==> config.mk <==
export PLATFORM = ihp-sg13g2
export DESIGN_NAME = fetch_ctrl
export DESIGN_NICKNAME = d
export VERILOG_FILES = /design/src/rtl/fetch_ctrl.sv
export SDC_FILE = /design/constraint.sdc
export NUM_CORES = 1
export LEC_CHECK = 0
export ABC_AREA = 1
export BUFFER_PORTS_ARGS = -buffer_cell sg13g2_buf_2
export CAP_MARGIN = 5
export CELL_PAD_IN_SITES_DETAIL_PLACEMENT = 1
export CELL_PAD_IN_SITES_GLOBAL_PLACEMENT = 1
export CORE_ASPECT_RATIO = 0.7
export CORE_UTILIZATION = 42
export DETAILED_ROUTE_END_ITERATION = 7
export PLACE_DENSITY_LB_ADDON = 0.1
export SETUP_SLACK_MARGIN = 0.02
export SYNTH_ARGS = -nofsm -noshare
export SYNTH_HDL_FRONTEND = slang
export SYNTH_SLANG_ARGS = --single-unit
==> constraint.sdc <==
create_clock -name clk -period 1.3 [get_ports clk]
set_input_delay 0.13 -clock clk [delete_from_list [all_inputs] [get_ports clk]]
set_output_delay 0.13 -clock clk [all_outputs]
set_load 0.005 [all_outputs]
==> src/rtl/fetch_ctrl.sv <==
// Instruction-fetch controller: owns the fetch PC, issues one outstanding
// req/gnt/rvalid transaction at a time, and buffers one instruction for ID.
// A redirect (flush) retargets the PC and squashes any wrong-path response.
module fetch_ctrl #(
  parameter int                ADDR_W   = 32,
  parameter int                DATA_W   = 32,
  parameter logic [ADDR_W-1:0] RESET_PC = '0
) (
  input  logic              clk,
  input  logic              rst_n,
  input  logic [ADDR_W-1:0] next_addr_i,
  output logic [ADDR_W-1:0] pc_o,
  input  logic              flush_i,
  input  logic              stall_i,
  output logic              imem_req_o,
  output logic [ADDR_W-1:0] imem_addr_o,
  input  logic              imem_gnt_i,
  input  logic              imem_rvalid_i,
  input  logic [DATA_W-1:0] imem_rdata_i,
  output logic              inst_valid_o,
  output logic [DATA_W-1:0] inst_o,
  output logic [ADDR_W-1:0] inst_pc_o
);

  typedef enum logic [1:0] {
    IDLE = 2'd0,
    REQ  = 2'd1,
    WAIT = 2'd2
  } state_t;

  state_t            state_reg, state_next;
  logic [ADDR_W-1:0] pc_reg, pc_next;
  logic [ADDR_W-1:0] inst_pc_reg, inst_pc_next;
  logic [DATA_W-1:0] inst_reg, inst_next;
  logic              inst_valid_reg, inst_valid_next;
  logic              discard_reg, discard_next;
  logic              req;

  // Only request when the output buffer is empty or drains this cycle, so a
  // response can never land on a full, stalled buffer.
  assign req = (state_reg == REQ) && (!inst_valid_reg || !stall_i);

  assign pc_o         = pc_reg;
  assign imem_req_o   = req;
  assign imem_addr_o  = pc_reg;
  assign inst_valid_o = inst_valid_reg;
  assign inst_o       = inst_reg;
  assign inst_pc_o    = inst_pc_reg;

  // Next-state, PC and output-buffer update; flush overrides everything last.
  always_comb begin
    state_next      = state_reg;
    pc_next         = pc_reg;
    inst_next       = inst_reg;
    inst_pc_next    = inst_pc_reg;
    inst_valid_next = inst_valid_reg;
    discard_next    = discard_reg;

    // ID takes the buffered instruction; a refill below may overwrite this.
    if (inst_valid_reg && !stall_i) begin
      inst_valid_next = 1'b0;
    end

    case (state_reg)
      IDLE: begin
        state_next = REQ;
      end
      REQ: begin
        if (req && imem_gnt_i) begin
          state_next   = WAIT;
          // A grant coinciding with flush belongs to the old address.
          discard_next = flush_i;
        end
      end
      WAIT: begin
        if (imem_rvalid_i) begin
          state_next   = REQ;
          discard_next = 1'b0;
          if (!discard_reg && !flush_i) begin
            inst_next       = imem_rdata_i;
            inst_pc_next    = pc_reg;
            inst_valid_next = 1'b1;
            pc_next         = next_addr_i;
          end
        end else if (flush_i) begin
          discard_next = 1'b1;
        end
      end
      default: begin
        state_next = IDLE;
      end
    endcase

    if (flush_i) begin
      pc_next         = next_addr_i;
      inst_valid_next = 1'b0;
    end
  end

  // State and datapath registers with asynchronous reset.
  always_ff @(posedge clk or negedge rst_n) begin
    if (!rst_n) begin
      state_reg      <= IDLE;
      pc_reg         <= RESET_PC;
      inst_reg       <= '0;
      inst_pc_reg    <= '0;
      inst_valid_reg <= 1'b0;
      discard_reg    <= 1'b0;
    end else begin
      state_reg      <= state_next;
      pc_reg         <= pc_next;
      inst_reg       <= inst_next;
      inst_pc_reg    <= inst_pc_next;
      inst_valid_reg <= inst_valid_next;
      discard_reg    <= discard_next;
    end
  end

endmodule

==> metrics.txt, run 1 <==
Mapped Cells 480; clk slew on worst S/H paths approximately 0.03 ns; CP Launch Type flip-flop; Fin. Hold Viols 0; Total Power 11.1 mW; Root Driver buf_8; clock latency on the worst-skew pair 0.30 ns; largest net degree at the start of global routing 17; fraction of layout cells with a size suffix above 1 approximately two fifths; Fmax between 800 and 900 MHz; die height 154 um; CTS Buf Count 17; critical path fanouts, max 8; vias per inst 5.33; drt first-iter violations approximately 130; power share of the clock group 25.2%; Sequential Power Share 55.6%; actual slew at the worst max-slew pin ~0.24 ns; post-synth cell types 20; fin worst setup slack about 0.14 ns; CTS tree built; chip width 205 um; WS Path Type reg -> reg; # fillers 1306; Tapcells 0; routed wire length 21800 um; switching share of power 21.8%; Cell Area, Synth about 8500 um^2; status finished with violations; RD Place Congestion approximately 0.56; data required time at the worst endpoint ~1.5 ns; post-route ant nets 0; Net Count, Synth 550; row count 31; DR WL/cell 28.6 um; RSZ-0062 raised after global routing false; yosys warns 1; Syn Area/Cell 17.6 um^2; # setup viols final 0; fin crit period 1.16 ns; Slew Limit Fails 0; Hold Crit Class in -> reg; pins over their fanout limit 1; combinational share of power 19.2%; Crit. End Element flip-flop; initial antenna violation count 0; crit share post-route slightly below 90%; first-pass GRT wire length about 33000 um; core area 19800 um^2; Slew headroom 90.2%; failing checks fanout limit; Ant. Diodes 0; clk sinks 100; setup tns final 0 ns; #FFs+latches synth 100; pwr/cell area 962 nW/um^2; Clock Tree Buf Depth 2; Post-DP HPWL 16800 um; grt ovf 0; Finished Layout Cells 762; P_sw ~2.4 mW; skew final 0.00588 ns; gr usage total 9.37%; initial core utilization 42.7%; io pins 200; H-tree levels 4; DP Area 9940 um^2; LEAKAGE 532 nW; Final #Nets 822; final core occ 58.5%; Design Area, Final 11600 um^2; port bufs 199; sequential area share after synthesis 57.9%; Pre-Repair DR Iteration Count 4; Hold WS about 0.0063 ns; Setup WS pre-CTS between 0.03 and 0.04 ns; cell internal pwr slightly below 9 mW; Die ar. roughly 31000 um^2; dpl cells 682; WP data arrival 1.35 ns; vias after detailed routing ~4100; DRC Markers 0; VDD IR max between 10 and 15 mV; P&R area growth vs syn 36.9%; vias in the first global route 4544; Max Cap Viol 0
[Yosys cell counts (all sizes together)]
master	count	share of area [%]
a21oi	1	0.11
buf	63	9.9
dfrbpq	100	58
inv	6	0.47
nand2	199	20
nand2b	1	0.11
nand3	98	11
nand4	1	0.13
nor2	6	0.60
nor3	2	0.21
o21ai	2	0.21
or2	1	0.11
[final cells by class]
class                      count  area [um^2]  share of cell area (%)
inverter                       6         39.9                   0.345
timing repair buffer         316         3150                    27.2
clock buffer                  17          749                    6.47
multi-input combinational    311         2680                    23.2
clock inverter                12         65.3                   0.564
sequential                   100         4900                    42.3
[per-layer routing]
layer   GRT usage [%]  wire length [um]  vias up
Metal3           15.0              9910       34
Metal4              0               164        0
Metal5              0                 0        -
Metal1              -                 -     2148
Metal2           23.4             11700     1881
[worst max-delay path, stage by stage, from the launching register on]
cell,delay (ns)
dfrbpq_1,0.23
inv_4,0.04
nand3_1,0.11
nor2_2,0.15
nand2_2,0.09
buf_4,0.12
buf_1,0.19
nand2_2,0.06
nand2_1,0.05
[cell usage in the layout (no fill, tap or decap), types with 4 or more instances in the layout]
master / count
buf_2: 213
nand2_1: 137
dfrbpq_1: 100
nand3_1: 98
nand2_2: 62
buf_1: 51
dlygate4sd3_1: 49
inv_1: 16
buf_16: 16
nor2_1: 4
[final timing paths]
check	start	slack [ns]	endpoint	depth (start not counted)
min in group asynchronous	rst_n	0.08	inst_o[0]$_DFFE_PN0P_	1
min	next_addr_i[1]	0.006	imem_addr_o[1]$_DFFE_PN0P_	3
max in group asynchronous	rst_n	0.75	inst_o[1]$_DFFE_PN0P_	3
max	state_reg[0]$_DFFE_PN0P_	0.14	inst_pc_o[29]$_DFFE_PN0P_	8
min reg2reg	inst_o[16]$_DFFE_PN0P_	0.28	inst_o[16]$_DFFE_PN0P_	2
max reg2reg	state_reg[0]$_DFFE_PN0P_	0.14	inst_pc_o[29]$_DFFE_PN0P_	8
[cell families after synthesis]
| logic type | count (synthesis) | synth area share [%] |
|---|---|---|
| flops | 100 | 57.9 |
| compound gates | 3 | 0.322 |
| buf+inv | 69 | 10.4 |
| simple gates | 308 | 31.4 |
[power groups by stage]
| stage | clock, mW | combinational (mW) | sequential (mW) |
|---|---|---|---|
| floorplan | 0 | 0.890 | 6.14 |
| global placement | 0 | 2.01 | 6.22 |
| detailed placement | 0 | 2.08 | 6.23 |
| CTS | 2.86 | 2.18 | 6.21 |
| global route | 2.97 | 2.39 | 6.30 |
| finish | 2.81 | 2.14 | 6.20 |
[repair_timing]
action / CTS / global route
hold buffers: 44 / 5
setup buffers: 2 / 0
endpoints found under the setup margin: 2 / 9
hold endpoints to repair: 44 / 5
pin swaps: 1 / 0
gates resized for setup: 0 / 6
Note: power is estimated with default switching activity, not from simulation.
==> run 2, diff against run 1 <==
Settings changed: CORE_UTILIZATION 42 to 35, PLACE_DENSITY from default to 0.76, PLACE_DENSITY_LB_ADDON 0.1 to default.
Clock period 1.3 ns to 1 ns, I/O delays scaled along.
==> run 2 against run 1 <==
The run ends with fanout limit, setup timing unresolved. Worst setup slack got worse by 0.16 ns. Fmax increased by 13%. Critical path depth decreased by 1. Via count increased by 3.6%. Cell count increased by 5.5%. Register-to-register slack got worse by 0.16 ns. Die area increased by 16%. Largest cell class unchanged.
==> metrics.txt, run 2 (same netlist as run 1, synthesis figures left out) <==
status finished with violations; failing checks fanout limit, setup timing; io pins 200 (unchanged); first-pass GRT wire length 34500 um (+4.2%); switching share of power 22.3% (+0.53 points); initial antenna violation count 0 (unchanged); P&R area growth vs syn 53.5%; clock latency on the worst-skew pair 0.30 ns (about the same); skew final 0.00371 ns (-0.00217 ns); dpl cells 696 (+2.1%); largest net degree at the start of global routing 17 (unchanged); post-route ant nets 0 (unchanged); WP data arrival 1.20 ns (-0.15 ns); # fillers 1538 (+18%); Design Area, Final 13000 um^2 (+12%); Setup WS pre-CTS -0.0458 ns (-0.0768 ns); slowest stage cell, crit path dfrbpq_2; LEAKAGE 724 nW (+36%); vias in the first global route 4626 (+1.8%); pwr/cell area 1160 nW/um^2 (+21%); gr usage total 8.46% (-0.91 points); grt ovf 0 (unchanged); WS Path Type reg -> reg; most used cell, CP nand3_1; DRT Metal2 WL 13200 um (+13%); Max Cap Viol 0 (unchanged); actual slew at the worst max-slew pin 0.195 ns (-0.0496 ns); core area 23800 um^2 (+20%); cell internal pwr 11.7 mW (+34%); commonest non-fill, non-tap cell in the layout buf_2; Tapcells 0 (unchanged); pins over their fanout limit 1 (unchanged); chip width 221 um (+7.9%); critical path fanouts, max 4 (-4); RSZ-0062 raised after global routing true; Slew Limit Fails 0 (unchanged); VDD IR max 16.3 mV (+27%); RD Place Congestion 0.574 (+2.1%); DR WL/cell 29.5 um (+3.1%); CTS tree built; power share of the clock group 24.1% (-1.1 points); Hold Crit Class in -> reg; crit share post-route 103% (+13 points); initial core utilization 35.5% (-7.2 points); # setup viols final 8 (+8); combinational share of power 22.2% (+3.0 points); Crit. End Element flip-flop; most frequent cells in the layout buf_2 (218), nand2_1 (105), dfrbpq_1 (99); data required time at the worst endpoint 1.18 ns (-0.30 ns); vias after detailed routing 4208 (+3.6%); Ant. Diodes 0 (unchanged); Clock Tree Buf Depth 2 (unchanged); routed wire length 23700 um (+8.7%); vias per inst 5.23 (-1.8%); clk slew on worst S/H paths 0.03 ns (about the same); Metal3 WL 10300 um (+3.9%); Post-DP HPWL 17400 um (+3.8%); DP Area 10300 um^2 (+3.2%); WL Metal4 183 um (+12%); Final #Nets 864 (+5.1%); Fin. Hold Viols 0 (unchanged); row count 34 (+9.7%); drt first-iter violations 188 (+49%); H-tree levels 4 (unchanged); Worst path max stage delay 0.19 ns (-0.04 ns); P_sw 3.36 mW (+38%); fin worst setup slack -0.0254 ns (-0.162 ns); port bufs 199 (unchanged); setup tns final -0.0864 ns (-0.0864 ns); fraction of layout cells with a size suffix above 1 46.6% (+7.4 points); fin crit period 1.03 ns (-0.138 ns); CTS Buf Count 17 (unchanged); die height 165 um (+7.4%); Fmax 975 MHz (+13%); Slew headroom 92.2% (+2.0 points); DRC Markers 0 (unchanged); CP Launch Type flip-flop; Root Driver buf_8; Finished Layout Cells 804 (+5.5%); Sequential Power Share 53.8% (-1.8 points); Die ar. 36400 um^2 (+16%); crit path cell chain inv_4 > nand3_1 > nor2_2 > buf_4 > buf_1 > nand3_1 > nand2_2; Pre-Repair DR Iteration Count 4 (unchanged); clk sinks 100 (unchanged)
==> run 2: cell types whose count changed in the layout (fill, tap and decap cells not counted) <==
cell / before / now
nand2_1: 137 / 105
nand2_2: 62 / 94
buf_8: 1 / 31
buf_1: 51 / 35
dlygate4sd3_1: 49 / 65
buf_16: 16 / 25
buf_2: 213 / 218
buf_4: 3 / 1
dfrbpq_1: 100 / 99
dfrbpq_2: 0 / 1
nor2_1: 4 / 3
nor2_2: 2 / 3
==> run 2: area by class of cell <==
cell class,count,area (um^2),share of cell area [%]
timing repair buffer,358,4420,34.1
sequential,100,4900,37.7
inverter,6,39.9,0.307
clock buffer,17,749,5.77
multi-input combinational,311,2800,21.6
clock inverter,12,65.3,0.503
==> run 2: routing by layer <==
metal	up-vias	GRT usage, %	share of wire (%)
Metal4	0	0	0.77
Metal1	2235	-	-
Metal2	1939	21.1	56
Metal5	-	0	0
Metal3	34	13.6	43
==> run 2: final timing paths <==
check / start / endpoint / slack [ns] / cells past startpoint
setup / recovery: state_reg[0]$_DFFE_PN0P_ / inst_o[7]$_DFFE_PN0P_ / -0.03 / 7
min in group asynchronous: rst_n / inst_o[31]$_DFFE_PN0P_ / 0.18 / 2
hold reg to reg: inst_pc_o[29]$_DFFE_PN0P_ / inst_pc_o[29]$_DFFE_PN0P_ / 0.28 / 2
setup reg to reg: state_reg[0]$_DFFE_PN0P_ / inst_o[7]$_DFFE_PN0P_ / -0.03 / 7
max in group asynchronous: rst_n / imem_addr_o[26]$_DFFE_PN0P_ / 0.54 / 3
hold / removal: stall_i / inst_valid_o$_DFF_PN0_ / 0.07 / 3
==> run 2: power groups by stage <==
stage | Combinational [mW] | Clock, mW | Sequential, mW
CTS | 3.00 | 3.69 | 8.11
detailed placement | 2.80 | 0 | 8.15
floorplan | 1.16 | 0 | 7.99
finish | 3.34 | 3.63 | 8.10
global placement | 2.71 | 0 | 8.10
global route | 3.68 | 3.85 | 8.25
==> run 2: critical path, delay by kind of cell (launching register included) <==
kind	cells	cell delay, ns
flops	1	0.19
buf+inv	3	0.29
simple gates	4	0.43
==> run 2: through the flow <==
stage / hold WS (ns) / util (%) / total power, mW
floorplan: 0.153 / - / 9.14
global placement: 0.247 / 43.1 / 10.8
detailed placement: 0.251 / 43.1 / 10.9
CTS: 0.00437 / 51.0 / 14.8
global route: 0.0407 / 54.5 / 15.8
finish: 0.0683 / 54.5 / 15.1
==> run 2: repair_timing <==
action	CTS	global route
pin swaps	0	15
setup endpoints to repair	54	93
resized for setup	9	95
setup buffers	1	13
hold buffers	64	1
hold endpoints to repair	64	1
